**config.mk**
```make
export PLATFORM = asap7
export DESIGN_NAME = stream_select_fifo
export DESIGN_NICKNAME = d
export VERILOG_FILES = /design/src/rtl/stream_select_fifo.sv
export SDC_FILE = /design/constraint.sdc
export NUM_CORES = 1
export LEC_CHECK = 0
export ABC_AREA = 1
export BUFFER_PORTS_ARGS = -buffer_cell BUFx2_ASAP7_75t_R
export CORE_MARGIN = 0.5
export CORE_UTILIZATION = 65
export CORNER = BC
export DETAILED_ROUTE_END_ITERATION = 10
export GPL_TIMING_DRIVEN = 0
export PLACE_DENSITY = 0.89
export SLEW_MARGIN = 10
export SYNTH_ARGS = -nofsm -noshare
export SYNTH_HDL_FRONTEND = slang
export SYNTH_SLANG_ARGS = --single-unit
```
**constraint.sdc**
```tcl
# times in ps, capacitances in fF
create_clock -name clk -period 810 [get_ports clk]
set_input_delay 40.5 -clock clk [delete_from_list [all_inputs] [get_ports clk]]
set_output_delay 40.5 -clock clk [all_outputs]
set_load 3 [all_outputs]
```
**src/rtl/stream_select_fifo.sv**
```systemverilog
// Channel selector feeding a first-word-fall-through FIFO with valid/ready output,
// saturating pass/drop statistics and a sticky overflow flag.
module stream_select_fifo #(
  parameter int unsigned WIDTH = 8,
  parameter int unsigned N_CH  = 3,
  parameter int unsigned DEPTH = 16,
  parameter int unsigned CNT_W = 16,
  localparam int unsigned SEL_W = (N_CH > 1) ? $clog2(N_CH) : 1,
  localparam int unsigned PTR_W = $clog2(DEPTH),
  localparam int unsigned LVL_W = $clog2(DEPTH) + 1
) (
  input  logic                  clk,
  input  logic                  rst,
  input  logic [SEL_W-1:0]      sel,
  input  logic                  en,
  input  logic [N_CH*WIDTH-1:0] in_data,
  input  logic [N_CH-1:0]       in_valid,
  output logic [WIDTH-1:0]      out_data,
  output logic                  out_valid,
  input  logic                  out_ready,
  output logic [LVL_W-1:0]      level,
  output logic [CNT_W-1:0]      pass_count,
  output logic [CNT_W-1:0]      drop_count,
  output logic                  overflow,
  input  logic                  clr_stats
);

  logic [SEL_W-1:0] sel_q;
  logic [PTR_W-1:0] wr_ptr_q, wr_ptr_d;
  logic [PTR_W-1:0] rd_ptr_q, rd_ptr_d;
  logic [LVL_W-1:0] level_q, level_d;
  logic [CNT_W-1:0] pass_q, pass_d;
  logic [CNT_W-1:0] drop_q, drop_d;
  logic             ovf_q, ovf_d;
  logic [WIDTH-1:0] mem_q [DEPTH];

  logic             flush, pop, req, full, wr, rej;
  logic             ch_valid;
  logic [WIDTH-1:0] ch_data;

  // Out-of-range sel_q matches no channel, so ch_valid stays low.
  always_comb begin
    ch_valid = 1'b0;
    ch_data  = '0;
    for (int unsigned c = 0; c < N_CH; c++) begin
      if (sel_q == SEL_W'(c)) begin
        ch_valid = in_valid[c];
        ch_data  = in_data[c*WIDTH +: WIDTH];
      end
    end
  end

  assign flush     = (sel != sel_q);
  assign out_valid = (level_q != '0);
  assign full      = (level_q == LVL_W'(DEPTH));
  assign pop       = out_valid && out_ready && !flush;
  assign req       = en && ch_valid && !flush;
  assign wr        = req && (!full || pop);
  assign rej       = req && full && !pop;

  always_comb begin
    wr_ptr_d = wr_ptr_q;
    rd_ptr_d = rd_ptr_q;
    level_d  = level_q;
    if (flush) begin
      wr_ptr_d = '0;
      rd_ptr_d = '0;
      level_d  = '0;
    end else begin
      if (wr)  wr_ptr_d = wr_ptr_q + PTR_W'(1);
      if (pop) rd_ptr_d = rd_ptr_q + PTR_W'(1);
      case ({wr, pop})
        2'b10:   level_d = level_q + LVL_W'(1);
        2'b01:   level_d = level_q - LVL_W'(1);
        default: level_d = level_q;
      endcase
    end
  end

  // Clear wins over any same-cycle increment or overflow set.
  always_comb begin
    pass_d = pass_q;
    drop_d = drop_q;
    ovf_d  = ovf_q;
    if (clr_stats) begin
      pass_d = '0;
      drop_d = '0;
      ovf_d  = 1'b0;
    end else begin
      if (wr && !(&pass_q)) pass_d = pass_q + CNT_W'(1);
      if (rej) begin
        if (!(&drop_q)) drop_d = drop_q + CNT_W'(1);
        ovf_d = 1'b1;
      end
    end
  end

  always_ff @(posedge clk or posedge rst) begin
    if (rst) begin
      sel_q    <= '0;
      wr_ptr_q <= '0;
      rd_ptr_q <= '0;
      level_q  <= '0;
      pass_q   <= '0;
      drop_q   <= '0;
      ovf_q    <= 1'b0;
    end else begin
      sel_q    <= sel;
      wr_ptr_q <= wr_ptr_d;
      rd_ptr_q <= rd_ptr_d;
      level_q  <= level_d;
      pass_q   <= pass_d;
      drop_q   <= drop_d;
      ovf_q    <= ovf_d;
    end
  end

  always_ff @(posedge clk) begin
    if (wr) mem_q[wr_ptr_q] <= ch_data;
  end

  // Gating on occupancy keeps the head at zero after reset without clearing storage.
  assign out_data   = out_valid ? mem_q[rd_ptr_q] : '0;
  assign level      = level_q;
  assign pass_count = pass_q;
  assign drop_count = drop_q;
  assign overflow   = ovf_q;

endmodule

```
# Yosys cells after proc, flatten, opt, wreduce, memory -nomap -nowiden
# Memories as Yosys holds them, arrays and structs flattened.
# Index checks and enable logic that the tools add are counted.
word_totals:
  ram_bits: 128
  register_bits: 48
  out_inout_bits: 47
  mem_count: 1
  inputBits: 34
memory_table:
  columns: ["memory", "depth", "width", "rd", "rd_clocked_by_memory_dff", "write_ports", "line_no", "rtl"]
  rows:
  - ["mem_q", 16, 8, 1, 0, 1, "35", "logic [WIDTH-1:0] mem_q [DEPTH];"]
op_classes:
  addsub: 6
  mux: 22
  n_reduce_logical: 23
  eq_ne: 7
op_table:
  columns: ["cell", "n"]
  rows:
  - ["2-to-1 mux 16 bit", 5]
  - ["adder 16 x 1 -> 16 bit (second input constant)", 2]
  - ["2-to-1 mux 8 bit", 4]
  - ["AND reduction 16 bit", 2]
  - ["2-to-1 mux 4 bit", 4]
  - ["case mux 5 bit (2 select lines)", 1]
  - ["adder 4 x 1 -> 4 bit (second input constant)", 2]
  - ["logical AND 1 bit", 8]
  - ["nonzero test 2 bit", 4]
  - ["2-to-1 mux 1 bit", 7]
  - ["adder 5 x 1 -> 5 bit (second input constant)", 1]
  - ["== test 5 bit (second input constant)", 1]
  - ["2-to-1 mux 5 bit", 1]
  - ["nonzero test 5 bit", 1]
  - ["subtractor 5 x 1 -> 5 bit (second input constant)", 1]
  - ["== test 2 x 1 -> 1 bit (second input constant)", 2]
  - ["== test 2 bit (second input constant)", 2]
  - ["logical NOT 1 bit", 4]
  - ["nonzero test 3 bit", 1]
  - ["logical NOT 2 bit", 1]
  - ["!= test 2 bit", 1]
  - ["!= test 2 bit (second input constant)", 1]
  - ["AND reduction 2 bit", 1]
  - ["logical OR 1 bit", 1]

# Longest topological paths before layout
# Gate-level depths: netlist of run 1.
logic_depth:
  word_depth: 10
  depth_mapped: 14

# Worst setup path after synthesis of run 1
# Ideal clock, no wire load.
synth_path:
  path_type: "register to register"
  start: "register sel_q[0]"
  end: "register level_q[4] (netlist: level[4])"
  stages_incl_launch_ff: 14
  setup_time_ps: 15.3
  period_less_slack_ps: 285.2
  required_time_ps: 794.7
  t_arrival_ps: 269.9
  setup_slack_ps: 524.8
  cell_sequence: "DFFASRHQNx1 > XNOR2x1 > NOR2x2 > NAND2x2 > AOI21x1 > AND2x4 > INVx1 > FAx1 > INVx1 > AND3x1 > NAND2x1 > OAI21x1 > XOR2x2 > OAI21x1"
synth_via:
  elab_chain_cells: 10
synth_lines:
  columns: ["item", "line_no", "rtl"]
  rows:
  - ["start, declared", "28", "logic [SEL_W-1:0] sel_q;"]
  - ["start signal, assigned", "108", "sel_q <= sel;"]
  - ["logical NOT 2 bit", "46", "if (sel_q == SEL_W'(c)) begin"]
  - ["2-to-1 mux 1 bit (3 in series)", "46", null]
  - ["logical AND 1 bit (2 in series)", "57", "assign req = en && ch_valid && !flush;"]
  - ["logical AND 1 bit", "58", "assign wr = req && (!full || pop);"]
  - ["== test 2 x 1 -> 1 bit or == test 2 bit (tied branches)", "72", "case ({wr, pop})"]
  - ["case mux 5 bit (2 select lines)", "72", null]
  - ["2-to-1 mux 5 bit", "65", "if (flush) begin"]
  - ["end signal, assigned", "111", "level_q <= level_d;"]
  - ["end, declared", "31", "logic [LVL_W-1:0] level_q, level_d;"]
# Several ways; a longest one is shown, not always the timed one.
# A chain may end at the register's enable or synchronous reset.

# Worst setup path after layout of run 1
layout_path:
  start: "register rd_ptr_q[0]"
  end: "output port out_data[4]"
layout_via:
  elab_chain_cells: 2
layout_lines:
  columns: ["item", "line_no", "rtl"]
  rows:
  - ["start, declared", "30", "logic [PTR_W-1:0] rd_ptr_q, rd_ptr_d;"]
  - ["start signal, assigned", "110", "rd_ptr_q <= rd_ptr_d;"]
  - ["memory read (16 x 8 bit)", null, null]
  - ["2-to-1 mux 8 bit", "123", "assign out_data = out_valid ? mem_q[rd_ptr_q] : '0;"]
  - ["end, declared", "18", "output logic [WIDTH-1:0] out_data,"]
# Every way passes these cells.

==> metrics.cfg, run 1 <==
[synthesis]
synth_area_leaders = DFFHQNx1 (27%), DFFASRHQNx1 (13%), AO21x1 (11%)
synthesis.area_um2 = 138.7
synth_commonest_cells = AO21x1 (172), DFFHQNx1 (128), OAI21x1 (121)
seq_area_frac_synth = 0.4002
yosysMostFrequentCell = AO21x1
avgSynthCellArea_um2 = 0.1328
synth_top_cell_area_share = 0.2690
yosysWarnings = 1
synthArstFlopShare = 0.2727
synth_cell_types = 39
syn_inst = 1045
synthFlopType = DFFHQNx1
yosys.area.top_type = DFFHQNx1
ys_seq_elements = 176

[clock_network]
ctsResizeCount = 0
clock_path_buffers = 2
clock-sinks = 176
postCtsSetupRepairBufs = 0
path_clk_slew_ps = 16
htreeDepth = 4
clockRootBuffer = BUFx4
cts_buffers = 17
clock_latency_ps = 65
cts_hold_buf = 5
cts_tree = done

[finish]
area_growth_pct = 13.23
final_cell_area_um2 = 157.1
antennaDiodeCount = 0
utilization = 0.7557
drive_above_1_share = 0.2785
layout.nets = 1233

[sta]
fin_crit_sh = 0.4072
fin_tns_setup_ps = 0
finClkSkew_ps = 4.759
fmax_mhz = 3032
setup_viol = 0
fin_crit_ps = 329.9
rsz0062_at_grt = false
tightestPinTransition_ps = 92.54
maxSlewHeadroom = 0.7108
hold_viol = 0
report.final.slew_viol_count = 0

[power]
net-switching-power_uw = 213.3
p_total_uw = 758.2
ir_drop_uv = 2450
seq_power_share = 0.411
p_leak_uw = 0.1022
p_per_area_nw_per_um2 = 4827
p_comb_frac = 0.151
pwr-share-clk = 0.438
swShare = 0.2813
p_int_uw = 544.8

[worst_setup_path]
r2r_cells = 13
crit_arrival_ps = 289
reg2reg_to = level[4]
worst-setup-path-type = flip-flop to output pin
cp_max_fo = 10
critical_path.endpoint = out_data[4]
crit_start = rd_ptr_q[0]
r2r_slack_ps = 499
cp-end-kind = output pin
start_kind = flip-flop
cp_data_required_time_ps = 770
r2r_start = sel_q[0]

[global_routing]
track_usage = 0.1488
overflow = 0
grt_max_degree = 21
grt_pass1_wl_um = 4605
grt_pass1_vias = 9060

[detailed_routing]
drc_errors = 0
first_pass_iters = 4
via_count = 10140
vias_per_cell = 7.707
drt_wl_total_um = 2934
wl_per_cell_um = 2.229
drt-initial-drc-count = 251
ant_nets = 0

[place]
portBuffers = 79
gp_congestion = 0.6219
place_area_um2 = 150.2
dp_hpwl_um = 2153

[hold_path]
min_path_type = input port to flip-flop

[run_status]
status = finished clean

[die]
rows = 53
chipWidth_um = 15.61
fp.dieH_um = 15.61
pin_count = 81
initial_utilization = 0.6674
coreArea_um2 = 207.9
die_area_um2 = 243.6

[flow_run]
maxCapViolCount = 0

==> flip-flops by register name (all words and copies together), names as in the netlist <==
name	cells
overflow	1
pass_count	16
level	5
sel_q	2
wr_ptr_q	4
drop_count	16
rd_ptr_q	4
mem_q	128
==> critical path, stage by stage (launching register included) <==
cell	delay [ps]
DFFASRHQNx1	48
INVx1	13
BUFx2	29
BUFx2	29
AO21x1	20
AO21x1	18
AO21x1	19
AOI21x1	10
OA21x2	19
BUFx2	17
==> through the flow <==
stage,worst slack (ps),instances,hold slack (ps)
2_1_floorplan,524.8,1092,30.53
3_3_place_gp,509.8,1277,37.86
3_5_place_dp,505.3,1279,38.09
4_1_cts,483.3,1316,0.6253
5_1_grt,470.7,1316,0.4100
6_report,480.1,1316,3.073
==> cell families after synthesis <==
kind of cell,synth area share
flip-flops,0.4002
AO/OA/AOI/OAI,0.3209
AND/OR/NAND/NOR,0.1716
other,0.0003153
buffers and inverters,0.07735
XOR/XNOR,0.02669
adder cells (fa/ha/maj),0.002943
==> how the worst min path moves through the flow <==
stage	startpoint	endpoint	slack (ps)	cells past startpoint
final	clr_stats	pass_count[9]	3	3
after global routing	sel[1]	sel_q[1]	0.4	3
after CTS	sel[1]	sel_q[1]	0.6	3
after detailed placement	drop_count[5]	drop_count[5]	38	1
after global placement	drop_count[9]	drop_count[9]	38	1
after floorplan	sel[0]	sel_q[0]	31	0
==> layout make-up <==
cell class / count / area [µm²]
tie: 48 / 2.100
timing repair buffer: 86 / 6.648
sequential: 176 / 55.52
fill: 1003 / 50.78
multi-input combinational: 692 / 72.43
clock inverter: 9 / 1.341
tap: 106 / 3.091
inverter: 109 / 4.957
buffer: 67 / 5.774
clock buffer: 23 / 5.220
==> metal layers <==
layer / vias up / track usage / part of all wire / routed length (µm)
M7: - / 0 / 0 / 0
M6: 0 / 0 / 0 / 0
M5: 0 / 0.02958 / 0.022 / 66
M4: 89 / 0.03659 / 0.14 / 414
M3: 823 / 0.2993 / 0.49 / 1452
M2: 5469 / 0.3624 / 0.34 / 1001
M1: 3761 / - / - / -
==> placed cells by master (no fill, tap or decap), types with 37 or more instances in the layout <==
cell,synthesis,layout
OA21x2,54,54
TIEHIx1,1,48
OA211x2,37,37
BUFx2,54,139
NAND2x1,115,115
AO21x1,172,172
INVx1,102,102
DFFASRHQNx1,48,48
DFFHQNx1,128,128
OAI21x1,121,121
NOR2x1,47,47
==> power groups by stage <==
stage / sequential [µW] / combinational, µW / clock [µW]
after floorplan: 321 / 90.1 / 0
final: 312 / 114 / 332
after global routing: 312 / 118 / 341
after detailed placement: 322 / 112 / 0
after global placement: 321 / 110 / 0
after CTS: 312 / 113 / 331
No activity file was read; power rests on OpenSTA's default activity.
==> run 2: changes to the inputs <==
- ABC_AREA: 1 -> 0
- CORE_UTILIZATION: 65 -> 61
- PLACE_DENSITY: 0.89 -> 0.85
- clock period: 810 -> 340 ps (I/O delays scaled with it)
==> metrics.cfg, run 2 <==
[run_status]
status = finished clean

[finish]
largest_reg_flops = 128
drive_above_1_share = 0.4166
regMostFlops = mem_q
antennaDiodeCount = 0
final_cells = 1301
final_common_cell = NAND2x1
area_growth_pct = 15.31
nFillCells = 1078
layout.nets = 1216
final_cell_area_um2 = 153.0
final_cell_mix = NAND2x1 (181), BUFx2 (155), OA21x2 (134), DFFHQNx1 (128), AND2x2 (90)

[clock_network]
clockRootBuffer = BUFx4
htreeDepth = 4
path_clk_slew_ps = 16
cts_buffers = 17
clock-sinks = 176
postCtsSetupRepairBufs = 0
clock_latency_ps = 64
cts_tree = done
clock_path_buffers = 2

[detailed_routing]
via_count = 9684
vias_per_cell = 7.444
wl_m2_um = 991
drc_errors = 0
first_pass_iters = 4
drt-initial-drc-count = 223
drt_wl_total_um = 2769
dr_wl_m4_um = 329
wl_per_cell_um = 2.128
m3WireLength_um = 1392
ant_nets = 0

[sta]
hold_viol = 0
fin_crit_ps = 316.6
maxSlewHeadroom = 0.8054
rsz0062_at_grt = false
fin_tns_setup_ps = 0
finClkSkew_ps = 4.047
tightestPinTransition_ps = 62.26
report.final.slew_viol_count = 0
setup_viol = 0
fmax_mhz = 3158
fin_crit_sh = 0.9313

[worst_setup_path]
r2r_slack_ps = 34
r2r_cells = 9
worst-setup-path-type = flip-flop to output pin
cp_data_required_time_ps = 323
crit_arrival_ps = 300
cp_max_fo = 10
cp-end-kind = output pin
start_kind = flip-flop

[synthesis]
yosysWarnings = 1
seq_area_frac_synth = 0.4184
syn_inst = 1005
synth_cell_types = 37
avgSynthCellArea_um2 = 0.1320
synthFlopType = DFFHQNx1
synthesis.area_um2 = 132.7
synth_compound_area_frac = 0.2369
synth_simple_gate_area_frac = 0.2502
synthAdderAreaFrac = 0.003077
ys_seq_elements = 176
synth_area_leaders = DFFHQNx1 (28%), DFFASRHQNx1 (14%), NAND2x1 (12%)
yosys.area.top_type = DFFHQNx1
synth_top_cell_area_share = 0.2813
synth_comb_area_leader = simple AND/OR/NAND/NOR gates
synth_xor_area_frac = 0.02198
yosysMostFrequentCell = NAND2x1
synthArstFlopShare = 0.2727
synth_commonest_cells = NAND2x1 (181), OA21x2 (134), DFFHQNx1 (128)

[power]
pwr-share-clk = 0.411
p_comb_frac = 0.173
p_per_area_nw_per_um2 = 11930
net-switching-power_uw = 532.1
swShare = 0.2915
p_leak_uw = 0.1019
seq_power_share = 0.416
p_total_uw = 1825
ir_drop_uv = 5182
p_int_uw = 1293

[global_routing]
grt_pass1_wl_um = 4322
track_usage = 0.1384
overflow = 0
grt_pass1_vias = 8656
grt_max_degree = 18

[die]
pin_count = 81
die_area_um2 = 248.0
coreArea_um2 = 214.2
fp.dieH_um = 15.75
chipWidth_um = 15.75
rows = 54
initial_utilization = 0.6196

[flow_run]
maxCapViolCount = 0

[place]
gp_congestion = 0.5967
dp_hpwl_um = 1997
dpl.cell_count = 1243
place_area_um2 = 144.2
portBuffers = 80

[hold_path]
min_path_type = input port to flip-flop
holdPathStages = 3

==> run 2: cell count changes after synthesis, sizes merged, moves of 13 or more <==
cell | before | now
INV | 109 | 63
NAND3 | 19 | 2
OR3 | 1 | 16
NOR2 | 50 | 10
OAI21 | 121 | 11
OR4 | 0 | 24
AND2 | 9 | 92
OA211 | 37 | 22
XOR2 | 21 | 1
AO21 | 176 | 75
BUF | 67 | 80
XNOR2 | 2 | 17
OA21 | 54 | 134
NAND2 | 129 | 181
==> run 2: timing repair <==
item                                   4_1_cts  5_1_grt
endpoints found under the hold margin       50        1
hold buffers                                25        1
resized for setup                            0        0
==> run 2: worst paths after layout <==
check / startpoint / end
max: rd_ptr_q[0] / out_data[6]
min: in_data[16] / mem_q[6][0]
max reg2reg: level[3] / level[3]
min reg2reg: pass_count[15] / pass_count[15]
max in group asynchronous: rst / pass_count[0]
min in group asynchronous: rst / drop_count[4]
==> run 2: area by class of cell <==
type / count / area (µm²) / area share
tie: 48 / 2.100 / 0.01372
buffer: 80 / 6.401 / 0.04183
inverter: 63 / 2.770 / 0.01811
timing repair buffer: 109 / 8.223 / 0.05374
tap: 108 / 3.149 / 0.02058
clock buffer: 20 / 4.476 / 0.02925
sequential: 176 / 55.52 / 0.3629
clock inverter: 12 / 2.406 / 0.01572
multi-input combinational: 685 / 67.96 / 0.4442
==> run 2: cell families (layout without fill, tap and decap cells) <==
group	after synthesis	after routing
adders and majority gates	2	2
DFF	176	176
xor gates and xnor gates	18	18
buffers and inverters	143	284
and+or+nand+nor	367	367
AOI/OAI and AO/OA	298	298
other	1	48
==> run 2: worst max-delay path, stage by stage, from the launching register on <==
cell and delay (ps):
DFFASRHQNx1 54, BUFx2 34, BUFx2 30, OA211x2 27, AO21x1 19, AO221x1 22, OA211x2 27, BUFx2 18
==> run 2: per-layer routing <==
metal | vias to the layer above | global-route usage | share of wire
M7 | - | 0 | 0
M6 | 0 | 0 | 0
M5 | 0 | 0.02866 | 0.020
M4 | 75 | 0.02878 | 0.12
M3 | 653 | 0.2863 | 0.50
M2 | 5278 | 0.3316 | 0.36
M1 | 3678 | - | -
==> run 2: power groups by stage <==
stage	Clock [µW]	Sequential [µW]	Combinational, µW
final	751	759	316
after CTS	751	759	315
after detailed placement	0	781	308
after global routing	774	760	328
after floorplan	0	778	240
after global placement	0	781	304
==> run 2: through the flow <==
stage | util | setup WS (ps) | hold slack [ps]
floorplan | - | 55.37 | 7.028
detailed placement | 0.6735 | 37.86 | 19.77
CTS | 0.7141 | 23.89 | 0.7037
global placement | 0.6712 | 40.29 | 20.07
finish | 0.7145 | 23.35 | 3.217
global route | 0.7145 | 15.21 | 1.772
==> run 3: changes to the inputs <==
- PLACE_DENSITY: 0.85 -> 0.83
==> metrics.cfg, run 3 (same netlist as run 2, synthesis figures left out) <==
[run_status]
status = finished clean

[sta]
holdWs_ps = 3.343
fmax_mhz = 3133
finClkSkew_ps = 4.744
fin_crit_ps = 319.1
setup_viol = 0
rsz0062_at_grt = false
fin_crit_sh = 0.9386
maxSlewHeadroom = 0.8063
tightestPinTransition_ps = 61.99
hold_viol = 0
fin_tns_setup_ps = 0
report.final.slew_viol_count = 0

[clock_network]
clock_path_buffers = 2
path_clk_slew_ps = 15
ctsResizeCount = 0
cts_buffers = 17
cts_tree = done
clock-sinks = 176
clock_latency_ps = 65
htreeDepth = 4
postCtsSetupRepairBufs = 0
cts_hold_buf = 25
clockRootBuffer = BUFx4

[finish]
nFillCells = 1068
antennaDiodeCount = 0
area_growth_pct = 15.55
drive_above_1_share = 0.4161
final_common_cell = NAND2x1
layout.nets = 1215
largest_reg_flops = 128
regMostFlops = mem_q
final_cell_mix = NAND2x1 (181), BUFx2 (155), OA21x2 (134), DFFHQNx1 (128), AND2x2 (90)

[worst_setup_path]
r2r_start = level[3]
crit_start = rd_ptr_q[0]
crit_chain = INVx1 -> BUFx2 -> BUFx2 -> AO21x1 -> NAND2x1 -> AO32x1 -> OA211x2 -> BUFx2
critPathSlowestCell = DFFASRHQNx1
cp_num_buf_inv = 4
cp-end-kind = output pin
worst-setup-path-type = flip-flop to output pin
start_kind = flip-flop
cp_data_required_time_ps = 323
critical_path.most_common_cell = BUFx2
cp_slowest_stage_delay_ps = 54
crit_arrival_ps = 302
cp_max_fo = 10
critical-path-top-delay-family = buffers and inverters

[die]
chipWidth_um = 15.75
pin_count = 81
die_area_um2 = 248.0
initial_utilization = 0.6196
coreArea_um2 = 214.2
rows = 54
fp.dieH_um = 15.75

[global_routing]
grt_pass1_vias = 8674
grt_pass1_wl_um = 4314
track_usage = 0.1383
grt_max_degree = 21
overflow = 0

[place]
gp_congestion = 0.5792
portBuffers = 80
dp_hpwl_um = 2000

[detailed_routing]
first_pass_iters = 4
ant_nets = 0
dr_wl_m4_um = 289
wl_m2_um = 1044
m3WireLength_um = 1387
drc_errors = 0
drt_wl_total_um = 2765
drt-initial-drc-count = 244
vias_per_cell = 7.403
wl_per_cell_um = 2.127
via_count = 9624

[hold_path]
min_path_type = input port to asynchronous set/reset pin

[power]
p_leak_uw = 0.1017
p_per_area_nw_per_um2 = 11710
ir_drop_uv = 4910

[flow_run]
maxCapViolCount = 0

run 3: cell types whose count changed in the layout (fill, tap and decap cells not counted), sizes merged:
| cell | previous run | this run |
|---|---|---|
| INV | 70 | 69 |
| CKINVDC | 5 | 9 |
| BUF | 209 | 205 |
run 3: worst paths after layout:
path / end / slack (ps) / cells past startpoint
worst max-delay path: out_data[7] / 21 / 8
worst min register to register: pass_count[15] / 43 / 1
worst min-delay path: drop_count[13] / 3 / 5
min in group clk: mem_q[7][7] / 6 / 3
worst max register to register: level[3] / 37 / 9
max in group asynchronous: pass_count[1] / 308 / 5
run 3: layer usage:
layer	part of all wire	global-route usage
M2	0.38	0.3364
M3	0.50	0.2870
M4	0.10	0.02766
M5	0.016	0.02303
M6	0	0
M7	0	0
run 3: final cells by class:
type | count | area (µm²) | area share
Multi-Input combinational cell | 685 | 67.96 | 0.4432
Sequential cell | 176 | 55.52 | 0.3621
Timing Repair Buffer | 108 | 8.223 | 0.05363
Buffer | 80 | 6.401 | 0.04175
Clock inverter | 15 | 3.835 | 0.02501
Clock buffer | 17 | 3.368 | 0.02197
Tap cell | 108 | 3.149 | 0.02054
Inverter | 63 | 2.770 | 0.01807
Tie cell | 48 | 2.100 | 0.01369
run 3: worst reg2reg max path: stages (launching register included):
cell,delay [ps]
DFFASRHQNx1,59
AND5x1,35
OR4x2,43
AO21x1,19
BUFx3,16
FAx1,28
FAx1,25
AND2x2,24
OR4x1,29
NAND3x1,12
run 3: per-stage QoR:
stage               cell area (µm²)  power, µW  worst slack [ps]    util  instances
floorplan                     134.7       1018             55.37       -       1052
global placement              143.7       1085             40.60  0.6712       1240
detailed placement            144.2       1090             39.05  0.6735       1242
CTS                           153.3       1792             21.73  0.7156       1299
global route                  153.3       1830             13.87  0.7160       1300
finish                        153.3       1796             20.87  0.7160       1300
run 3: power by group:
group	total, µW	internal (µW)	switching [µW]
clock network	722	331	391
logic	317	153	164
registers	757	733	24.2
total	1800	1220	579
